--- config.mk ---
export PLATFORM = ihp-sg13g2
export DESIGN_NAME = instr_fetch_unit
export DESIGN_NICKNAME = d
export VERILOG_FILES = /design/src/rtl/instr_fetch_unit.sv
export SDC_FILE = /design/constraint.sdc
export NUM_CORES = 1
export LEC_CHECK = 0
export CORE_MARGIN = 25
export CORE_UTILIZATION = 54
export DETAILED_ROUTE_END_ITERATION = 6
export DONT_BUFFER_PORTS = 1
export PLACE_DENSITY_LB_ADDON = 0.1
export SYNTH_ARGS = -nofsm -noshare
export SYNTH_HDL_FRONTEND = slang
export SYNTH_SLANG_ARGS = --single-unit
--- constraint.sdc ---
create_clock -name clk -period 1.5 [get_ports clk]
set_input_delay 0.3 -clock clk [delete_from_list [all_inputs] [get_ports clk]]
set_output_delay 0.3 -clock clk [all_outputs]
set_load 0.01 [all_outputs]
--- src/rtl/instr_fetch_unit.sv ---
// -----------------------------------------------------------------------------
// instr_fetch_unit
//
// Instruction-fetch stage that feeds the processor core one instruction at a
// time through a valid/ready handshake. Holds a small program memory and a
// program counter, stops on HALT_OP and accepts PC redirects from downstream.
// While no instruction is valid, `instr` carries NOP_OP because the core
// samples `instr` every clock and an all-zero word would decode as ADD.
//
// Ports:
//   clk          in   clock, rising edge
//   rst_n        in   asynchronous active-low reset
//   start        in   begin execution at address 0 (IDLE/HALTED only)
//   prog_we      in   program memory write enable (IDLE/HALTED only)
//   prog_addr    in   program write address
//   prog_data    in   program write data
//   instr_ready  in   downstream accepts the current instruction
//   branch_en    in   redirect the PC (FETCH/ISSUE only)
//   branch_addr  in   redirect target
//   instr        out  instruction to the core, NOP_OP when not valid
//   instr_valid  out  instr holds a real instruction
//   pc           out  current program counter
//   busy         out  state is FETCH or ISSUE
//   halted       out  state is HALTED
//   issued_count out  instructions accepted since last start, saturating
// -----------------------------------------------------------------------------
module instr_fetch_unit #(
    parameter int                 ADDR_W  = 5,
    parameter int                 DATA_W  = 8,
    parameter logic [DATA_W-1:0]  HALT_OP = 8'h13,
    parameter logic [DATA_W-1:0]  NOP_OP  = 8'hFF
) (
    input  logic              clk,
    input  logic              rst_n,
    input  logic              start,
    input  logic              prog_we,
    input  logic [ADDR_W-1:0] prog_addr,
    input  logic [DATA_W-1:0] prog_data,
    input  logic              instr_ready,
    input  logic              branch_en,
    input  logic [ADDR_W-1:0] branch_addr,
    output logic [DATA_W-1:0] instr,
    output logic              instr_valid,
    output logic [ADDR_W-1:0] pc,
    output logic              busy,
    output logic              halted,
    output logic [7:0]        issued_count
);

    typedef enum logic [1:0] {
        S_IDLE   = 2'd0,
        S_FETCH  = 2'd1,
        S_ISSUE  = 2'd2,
        S_HALTED = 2'd3
    } state_t;

    localparam int DEPTH = 1 << ADDR_W;

    logic [DATA_W-1:0] mem_r [0:DEPTH-1];

    state_t            state_r, state_s;
    logic [ADDR_W-1:0] pc_r, pc_s;
    logic [DATA_W-1:0] instr_r, instr_s;
    logic              valid_r, valid_s;
    logic [7:0]        count_r, count_s;
    logic              busy_r, busy_s;
    logic              halted_r, halted_s;
    logic              mem_we_s;

    // Next-state and next-output logic for the fetch FSM.
    always_comb begin
        state_s  = state_r;
        pc_s     = pc_r;
        instr_s  = instr_r;
        valid_s  = valid_r;
        count_s  = count_r;
        mem_we_s = 1'b0;

        case (state_r)
            S_IDLE, S_HALTED: begin
                // Programming and start may coincide; the write lands at this
                // edge, so the fetch one cycle later already sees new data.
                mem_we_s = prog_we;
                if (start) begin
                    pc_s    = '0;
                    count_s = 8'd0;
                    state_s = S_FETCH;
                end else begin
                    state_s = state_r;
                end
            end

            S_FETCH: begin
                if (branch_en) begin
                    pc_s = branch_addr;
                end else begin
                    instr_s = mem_r[pc_r];
                    valid_s = 1'b1;
                    state_s = S_ISSUE;
                end
            end

            S_ISSUE: begin
                // A redirect wins over acceptance: the held instruction is
                // on the wrong path and must not be counted.
                if (branch_en) begin
                    pc_s    = branch_addr;
                    instr_s = NOP_OP;
                    valid_s = 1'b0;
                    state_s = S_FETCH;
                end else if (instr_ready) begin
                    count_s = (count_r == 8'd255) ? count_r : (count_r + 8'd1);
                    instr_s = NOP_OP;
                    valid_s = 1'b0;
                    if (instr_r == HALT_OP) begin
                        // PC is left pointing at the HALT.
                        state_s = S_HALTED;
                    end else begin
                        pc_s    = pc_r + {{(ADDR_W-1){1'b0}}, 1'b1};
                        state_s = S_FETCH;
                    end
                end else begin
                    state_s = S_ISSUE;
                end
            end

            default: begin
                state_s = S_IDLE;
                instr_s = NOP_OP;
                valid_s = 1'b0;
            end
        endcase

        busy_s   = (state_s == S_FETCH) || (state_s == S_ISSUE);
        halted_s = (state_s == S_HALTED);
    end

    // FSM state and registered outputs, cleared immediately on reset.
    always_ff @(posedge clk or negedge rst_n) begin
        if (!rst_n) begin
            state_r  <= S_IDLE;
            pc_r     <= '0;
            instr_r  <= NOP_OP;
            valid_r  <= 1'b0;
            count_r  <= 8'd0;
            busy_r   <= 1'b0;
            halted_r <= 1'b0;
        end else begin
            state_r  <= state_s;
            pc_r     <= pc_s;
            instr_r  <= instr_s;
            valid_r  <= valid_s;
            count_r  <= count_s;
            busy_r   <= busy_s;
            halted_r <= halted_s;
        end
    end

    // Program memory write port; contents deliberately survive reset.
    always_ff @(posedge clk) begin
        if (mem_we_s) begin
            mem_r[prog_addr] <= prog_data;
        end
    end

    assign instr        = instr_r;
    assign instr_valid  = valid_r;
    assign pc           = pc_r;
    assign busy         = busy_r;
    assign halted       = halted_r;
    assign issued_count = count_r;

endmodule

==> results.json, run 1 <==
{
  "power.share.switching": 0.203,
  "fin_util": 0.627,
  "dieArea_sq_um": 70100,
  "layout_commonest_cell": "dfrbpq_1",
  "gp_congestion": 0.518,
  "crit_start": "state_r[1]",
  "timing.fmax_mhz": 719,
  "p_int_w": 0.0215,
  "synth_cell_type_count": 34,
  "first_global_vias": 8540,
  "seq_area_sq_um": 13800,
  "worst_slew_pin_slew_ns": 0.350,
  "htree_levels": 3,
  "grt_pass1_wl_mm": 65.2,
  "vias": 7935,
  "grt_setup_unrepaired": "no",
  "total_power_w": 0.0269,
  "ys_seq_area_frac": 0.555,
  "die_h_microns": 265,
  "route.detailed.drc": 0,
  "avgRoutedWirePerCell_microns": 34.0,
  "worst-path-max-fanout": 8,
  "overflow": 0,
  "crit_type": "reg -> reg",
  "hold_viol": 0,
  "ios": 48,
  "final_max_slew_viol_count": 0,
  "drv_cap": 0,
  "p_per_area_nw_per_um2": 947,
  "antenna_found_initial": 0,
  "dp.final_hpwl_mm": 30.8,
  "nets": 1305,
  "yosys_warnings": 1,
  "fillerInstances": 2082,
  "crit_arrival_ns": 1.58,
  "grt_usage": 0.0824,
  "fin_skew_ns": 0.00915,
  "dr.first_iter.drc_count": 334,
  "cts_resized": 0,
  "hp-class": "in -> async",
  "cts_setup_buffers": 0,
  "io_buffers": 0,
  "max-clock-path-buffers": 3,
  "die_w_microns": 265,
  "clkLatencyLatePin_ns": 0.31,
  "pwr-share-clk": 0.247,
  "cts_root_buf": "buf_8",
  "ys.flop_type": "dfrbpq_1",
  "synth.cell_area_sq_um": 24900,
  "cp.required_ns": 1.69,
  "tns_ns": 0,
  "num_tap_cells": 0,
  "multiInputGateArea_sq_um": 9670,
  "place_ws_ns": 0.103,
  "initial_utilization": 0.549,
  "rrSetupSlack_ns": 0.11,
  "power_switching_w": 0.00546,
  "cts_made_buffers": 45,
  "n_antenna_cell": 0,
  "peakVddDrop_v": 0.0295,
  "p_seq_frac": 0.539,
  "drv_fanout": 0,
  "status": "completed",
  "first_pass_iters": 4,
  "setup_viol": 0,
  "clkSinkCount": 282,
  "relSlewSlack": 0.861,
  "ant_nets": 0,
  "ys_ff_latch": 282,
  "leakagePower_nw": 1260,
  "drive_gt1_frac": 0.0981,
  "cts_tree": "built",
  "core.rowCount": 56,
  "period_share": 0.928,
  "cts.clk_slew.worst_paths_ns": 0.03,
  "ctsHoldBuffers": 0,
  "cp-end-kind": "flip-flop",
  "syn_inst": 999,
  "wirelength_mm": 43.6,
  "grt_max_degree": 33,
  "rr_startpoint": "state_r[1]",
  "cp-start-kind": "flip-flop",
  "area_delta_synth_final_pct": 14.2,
  "fin_ws_ns": 0.108,
  "final_cell_mix": "282 x dfrbpq_1, 276 x mux2_1, 256 x tiehi",
  "postSynthAreaPerCell_sq_um": 24.9,
  "vias_per_cell": 6.18,
  "comb_power_share": 0.214,
  "post-route-min-period_ns": 1.39,
  "core_sq_um": 45300
}
## critical path, stage by stage (launching register included)
cell      delay (ns)
dfrbpq_1        0.19
nor2b_2         0.11
nor2_2          0.12
nand2b_2        0.15
nor3_2          0.22
nand2_2         0.29
mux2_1          0.19
## Yosys cell counts (18+ instances only)
cell type / n / area share
buf_2: 22 / 0.0080
dfrbpq_1: 282 / 0.55
buf_8: 18 / 0.017
o21ai_1: 29 / 0.011
buf_4: 22 / 0.013
nand2b_1: 24 / 0.0087
a21oi_1: 18 / 0.0066
mux2_1: 276 / 0.20
buf_1: 43 / 0.013
mux4_1: 60 / 0.092
nor2_1: 27 / 0.0079
nand2_1: 50 / 0.015
## metal layers
layer,up-vias,wire length [microns],track usage
Metal1,4165,-,-
Metal2,3702,20900,0.179
Metal3,68,22000,0.150
Metal4,0,779,0.00366
Metal5,-,0,0
## power by group through the flow
stage	Sequential, W	Clock, W	Combinational, W
finish	0.0145	0.00666	0.00575
global route	0.0147	0.00696	0.00622
CTS	0.0145	0.00668	0.00581
detailed placement	0.0146	0	0.00576
global placement	0.0146	0	0.00571
floorplan	0.0142	0	0.00465
## layout make-up
| cell class | instances | share of cell area |
|---|---|---|
| clock buffer | 50 | 0.0729 |
| multi-input combinational | 592 | 0.340 |
| sequential | 282 | 0.486 |
| inverter | 18 | 0.00351 |
| timing repair buffer | 86 | 0.0321 |
| tie | 256 | 0.0654 |
## final timing paths
check | to | cells after the start
min in group clk | mem_r[4][7] | 1
worst min register to register | mem_r[27][4] | 1
worst max-delay path | mem_r[1][2] | 6
max in group asynchronous | instr[5] | 0
worst max register to register | mem_r[1][2] | 6
worst min-delay path | issued_count[2] | 0
## flip-flops by register name, indices dropped and copies added, names as in the netlist
signal	flops
issued_count	8
halted	1
pc	5
state_r	2
instr	8
busy	1
instr_valid	1
mem_r	256
## through the flow
step                      hold slack, ns  cell area (sq um)  cells
after global routing              0.0643              28400   1284
after floorplan                    0.270              26700   1254
final                             0.0917              28400   1284
after CTS                         0.0767              28400   1284
after global placement             0.306              26400   1234
after detailed placement           0.309              26400   1234
## logic make-up after synthesis
logic type      count (synthesis)  share of synthesized area
compound gates                 62                     0.0248
flops                         282                      0.555
buf+inv                       124                     0.0563
simple gates                  194                     0.0707
other cells                     1                   0.000292
mux                           336                      0.293
Power figures use the tool's default switching activity.
==> run 2, diff against run 1 <==
- PLACE_DENSITY: not set -> 0.82
- PLACE_DENSITY_LB_ADDON: 0.1 -> not set
==> results.json, run 2 (synthesized netlist as in run 1, its figures left out) <==
{
  "status": "completed",
  "place_ws_ns": 0.0340,
  "cts_made_buffers": 45,
  "cp-end-kind": "flip-flop",
  "hp-class": "in -> async",
  "grt_setup_unrepaired": "no",
  "cp_slowest_cell": "nor4_1",
  "timing.fmax_mhz": 707,
  "die_w_microns": 265,
  "antenna_found_initial": 0,
  "final_cell_mix": "282 x dfrbpq_1, 276 x mux2_1, 256 x tiehi",
  "first_pass_iters": 4,
  "peakVddDrop_v": 0.0258,
  "layout_commonest_cell": "dfrbpq_1",
  "clkSinkCount": 282,
  "wirelength_mm": 44.3,
  "worst_slew_pin_slew_ns": 0.550,
  "fin_ws_ns": 0.0846,
  "p_per_area_nw_per_um2": 947,
  "dp.final_hpwl_mm": 31.3,
  "p_seq_frac": 0.540,
  "io_buffers": 0,
  "crit_type": "reg -> reg",
  "setup_viol": 0,
  "tns_ns": 0,
  "worst-path-max-fanout": 7,
  "nets": 1305,
  "post-route-min-period_ns": 1.42,
  "clkLatencyLatePin_ns": 0.31,
  "cp_cell_sequence": "nand2b_1, nor4_1, o21ai_1, a221oi_1, buf_2, o21ai_1, o21ai_1",
  "comb_power_share": 0.215,
  "core_sq_um": 45300,
  "grt_pass1_wl_mm": 66.3,
  "overflow": 0,
  "pwr-share-clk": 0.245,
  "cp.required_ns": 1.66,
  "regMostFlops": "mem_r",
  "fin_skew_ns": 0.00612,
  "area_delta_synth_final_pct": 14.3,
  "drv_fanout": 0,
  "cts_root_buf": "buf_8",
  "drive_gt1_frac": 0.0997,
  "dr.first_iter.drc_count": 385,
  "initial_utilization": 0.549,
  "core.rowCount": 56,
  "vias": 8100,
  "crit_top_cell": "o21ai_1",
  "cts.clk_slew.worst_paths_ns": 0.03,
  "gp_congestion": 0.517,
  "cts_tree": "built",
  "avgRoutedWirePerCell_microns": 34.5,
  "die_h_microns": 265,
  "max-clock-path-buffers": 3,
  "ios": 48,
  "cp-start-kind": "flip-flop",
  "hold_viol": 0,
  "leakagePower_nw": 1270,
  "postPlaceCellArea_sq_um": 26200,
  "cpPeakStageDelay_ns": 0.26,
  "grt_usage": 0.0833,
  "cpLargestDelayFamily": "compound AO/OA/AOI/OAI gates",
  "fin_area_sq_um": 28400,
  "relSlewSlack": 0.781,
  "power.share.switching": 0.204,
  "final_max_slew_viol_count": 0,
  "first_global_vias": 8830,
  "p_int_w": 0.0214,
  "ant_nets": 0,
  "crit_arrival_ns": 1.57,
  "n_antenna_cell": 0,
  "dieArea_sq_um": 70100,
  "htree_levels": 3,
  "vias_per_cell": 6.31,
  "path_buf_inv": 1,
  "grt_max_degree": 33,
  "power_switching_w": 0.00550,
  "largest_register_ffs": 256,
  "num_tap_cells": 0,
  "route.detailed.drc": 0,
  "drv_cap": 0,
  "period_share": 0.944
}
[run 2: cell types whose count changed in the layout (fill, tap and decap cells not counted)]
| cell | change |
|---|---|
| buf_4 | +2 |
| nor3_2 | +1 |
| nor3_1 | -1 |
| nor4_2 | +1 |
| nor4_1 | -1 |
| or3_2 | +1 |
| buf_8 | -1 |
| buf_1 | +1 |
| buf_2 | -2 |
| or3_1 | -1 |
[run 2: layer usage]
metal / wire (microns) / global-route usage / vias to the layer above
Metal1: - / - / 4170
Metal2: 22500 / 0.194 / 3804
Metal3: 21000 / 0.144 / 126
Metal4: 846 / 0.0000621 / 0
Metal5: 0 / 0 / -
[run 2: repair_timing]
action / 4_1_cts / 5_1_grt
hold buffers: 0 / 0
endpoints found under the setup margin: 0 / 29
setup buffers: 0 / 7
gates resized for setup: 0 / 3
[run 2: layout make-up]
| class | instances | area, sq um |
|---|---|---|
| inverter | 18 | 99.8 |
| sequential | 282 | 13800 |
| multi-input combinational | 592 | 9690 |
| fill | 2009 | 16900 |
| timing repair buffer | 86 | 907 |
| tie | 256 | 1860 |
| clock buffer | 50 | 2070 |
[run 2: worst paths after layout]
kind                                   end  slack, ns         start  depth (start not counted)
setup / recovery                     pc[2]       0.08      instr[0]                          7
hold / removal             issued_count[3]       0.09         rst_n                          0
setup reg to reg                     pc[2]       0.08      instr[0]                          7
hold reg to reg                   instr[5]       0.31      instr[5]                          2
max in group asynchronous         instr[3]       1.38         rst_n                          0
min in group clk              mem_r[31][1]       0.13  prog_data[1]                          1
[run 2: power groups by stage]
stage	clock network [W]	logic, W	registers, W
global route	0.00688	0.00616	0.0147
global placement	0	0.00557	0.0146
finish	0.00661	0.00578	0.0145
floorplan	0	0.00465	0.0142
detailed placement	0	0.00567	0.0146
CTS	0.00662	0.00573	0.0146
[run 2: through the flow]
step	util	hold WS [ns]	std cells	power, W
final	0.628	0.0929	1284	0.0269
after global routing	0.628	0.0573	1284	0.0278
after CTS	0.625	0.0758	1277	0.0269
after detailed placement	0.579	0.300	1227	0.0203
after global placement	0.579	0.290	1227	0.0201
after floorplan	-	0.270	1254	0.0189
[run 2: worst register-to-register path, stage by stage (launching register included)]
cell and delay (ns):
dfrbpq_1 0.19, nand2b_1 0.13, nor4_1 0.26, o21ai_1 0.12, a221oi_1 0.21, buf_2 0.18, o21ai_1 0.10, o21ai_1 0.08
==> run 3, diff against run 2 <==
- CORE_UTILIZATION: 54 -> 45
- HOLD_SLACK_MARGIN: not set -> 0.1
- PLACE_DENSITY: 0.82 -> 0.71
- clock period: 1.5 -> 1.6 ns (I/O delays scaled with it)
==> results.json, run 3 (synthesized netlist as in run 1, its figures left out) <==
{
  "path_buf_inv": 0,
  "dp.final_hpwl_mm": 32.2,
  "drv_fanout": 1,
  "core.rowCount": 61,
  "cp_cell_sequence": "nor2b_2, nor2_2, nand2_2, or3_1, nor2_2, mux2_1",
  "io_buffers": 0,
  "timing.fmax_mhz": 655,
  "area_delta_synth_final_pct": 13.7,
  "cts_made_buffers": 45,
  "ios": 48,
  "cp-end-kind": "flip-flop",
  "fillerInstances": 2752,
  "fin_skew_ns": 0.00827,
  "leakagePower_nw": 1810,
  "setup_viol": 0,
  "max-clock-path-buffers": 3,
  "initial_utilization": 0.460,
  "dr.first_iter.drc_count": 345,
  "grt_usage": 0.0715,
  "status": "complete, but fails checks",
  "rr_startpoint": "state_r[0]",
  "crit_arrival_ns": 1.71,
  "failed_checks": "max-fanout violations",
  "regMostFlops": "mem_r",
  "cp_slowest_cell": "nor2_2",
  "grt_max_degree": 33,
  "grt_pass1_wl_mm": 66.4,
  "seq_area_sq_um": 13800,
  "cts_root_buf": "buf_8",
  "total_power_w": 0.0252,
  "peakVddDrop_v": 0.00966,
  "num_tap_cells": 0,
  "die_h_microns": 285,
  "first_pass_iters": 4,
  "relSlewSlack": 0.815,
  "cp.required_ns": 1.78,
  "cpLargestDelayFamily": "simple AND/OR/NAND/NOR gates",
  "vias": 7963,
  "hold_viol": 0,
  "period_share": 0.954,
  "hp-class": "in -> reg",
  "final_max_slew_viol_count": 0,
  "grt_setup_unrepaired": "no",
  "vias_per_cell": 6.22,
  "clkSinkCount": 282,
  "layout_commonest_cell": "dfrbpq_1",
  "wirelength_metal2_mm": 22.7,
  "place_ws_ns": -0.182,
  "crit_type": "reg -> reg",
  "final_cell_mix": "281 x dfrbpq_1, 276 x mux2_1, 256 x tiehi",
  "largest_register_ffs": 256,
  "cts_tree": "built",
  "multiInputGateArea_sq_um": 9670,
  "antenna_found_initial": 0,
  "cts.clk_slew.worst_paths_ns": 0.03,
  "die_w_microns": 285,
  "drive_gt1_frac": 0.0883,
  "dieArea_sq_um": 81300,
  "fin_ws_ns": 0.0733,
  "htree_levels": 3,
  "route.detailed.drc": 0,
  "drv_cap": 0,
  "ant_nets": 0,
  "n_antenna_cell": 0,
  "dr.max_layer_used": "Metal4",
  "crit_top_cell": "nor2_2",
  "dr_wl_metal3_mm": 21.5,
  "cpPeakStageDelay_ns": 0.31,
  "crit_start": "state_r[0]",
  "avgRoutedWirePerCell_microns": 34.9,
  "worstHoldStart": "prog_data[4]",
  "p_per_area_nw_per_um2": 891,
  "post-route-min-period_ns": 1.53,
  "overflow": 0,
  "nets": 1301,
  "cp-start-kind": "flip-flop",
  "first_global_vias": 8746,
  "wirelength_mm": 44.7,
  "core_sq_um": 54100,
  "rrSetupSlack_ns": 0.07,
  "wl_metal4_microns": 480,
  "worst-path-max-fanout": 8,
  "worst_slew_pin_slew_ns": 0.463,
  "gp_congestion": 0.505,
  "clkLatencyLatePin_ns": 0.31
}
[run 3: cell count changes in the layout (fill, tap and decap cells not counted), moves of 3 or more]
cell,change
dlygate4sd3_1,+4
buf_2,-3
buf_4,-5
buf_8,-5
buf_1,+5
[run 3: layout make-up]
cell class | instances | area share
Multi-Input combinational cell | 592 | 0.342
Inverter | 18 | 0.00353
Sequential cell | 282 | 0.488
Timing Repair Buffer | 82 | 0.0279
Clock buffer | 50 | 0.0732
Tie cell | 256 | 0.0656
[run 3: stage by stage]
step | instances | util | hold WS (ns) | instance area, sq um | setup TNS [ns]
6_report | 1280 | 0.523 | 0.146 | 28300 | 0
5_1_grt | 1280 | 0.523 | 0.125 | 28300 | 0
4_1_cts | 1277 | 0.522 | 0.101 | 28300 | 0
3_5_place_dp | 1224 | 0.483 | 0.287 | 26100 | -0.506
3_3_place_gp | 1223 | 0.483 | 0.285 | 26100 | 0
2_1_floorplan | 1254 | - | 0.270 | 26700 | 0
[run 3: worst reg2reg max path: cells and delay by family (launching register included)]
family | cells | stage delay (ns)
and+or+nand+nor | 5 | 0.97
muxes | 1 | 0.23
DFF | 1 | 0.21
[run 3: final timing paths]
check                                  end  cells after the start
min                           mem_r[24][4]                      1
max in group asynchronous         instr[4]                      1
min reg2reg                       instr[5]                      2
max                           mem_r[21][7]                      6
min in group asynchronous  issued_count[7]                      1
max reg2reg                   mem_r[21][7]                      6
[run 3: timing repair]
item,4_1_cts,5_1_grt
endpoints found under the hold margin,9,12
resized for setup,3,0
hold buffers,3,1
gates cloned,0,0
endpoints found under the setup margin,7,1
setup buffers,0,1
[run 3: power by group]
group	internal (W)	switching [W]	total, W
Clock	0.00412	0.00210	0.00622
Combinational	0.00319	0.00218	0.00537
Sequential	0.0127	0.000880	0.0136
[run 3: layer usage]
metal	up-vias	global-route usage
Metal5	-	0
Metal3	75	0.125
Metal1	4159	-
Metal2	3729	0.164
Metal4	0	0.00121
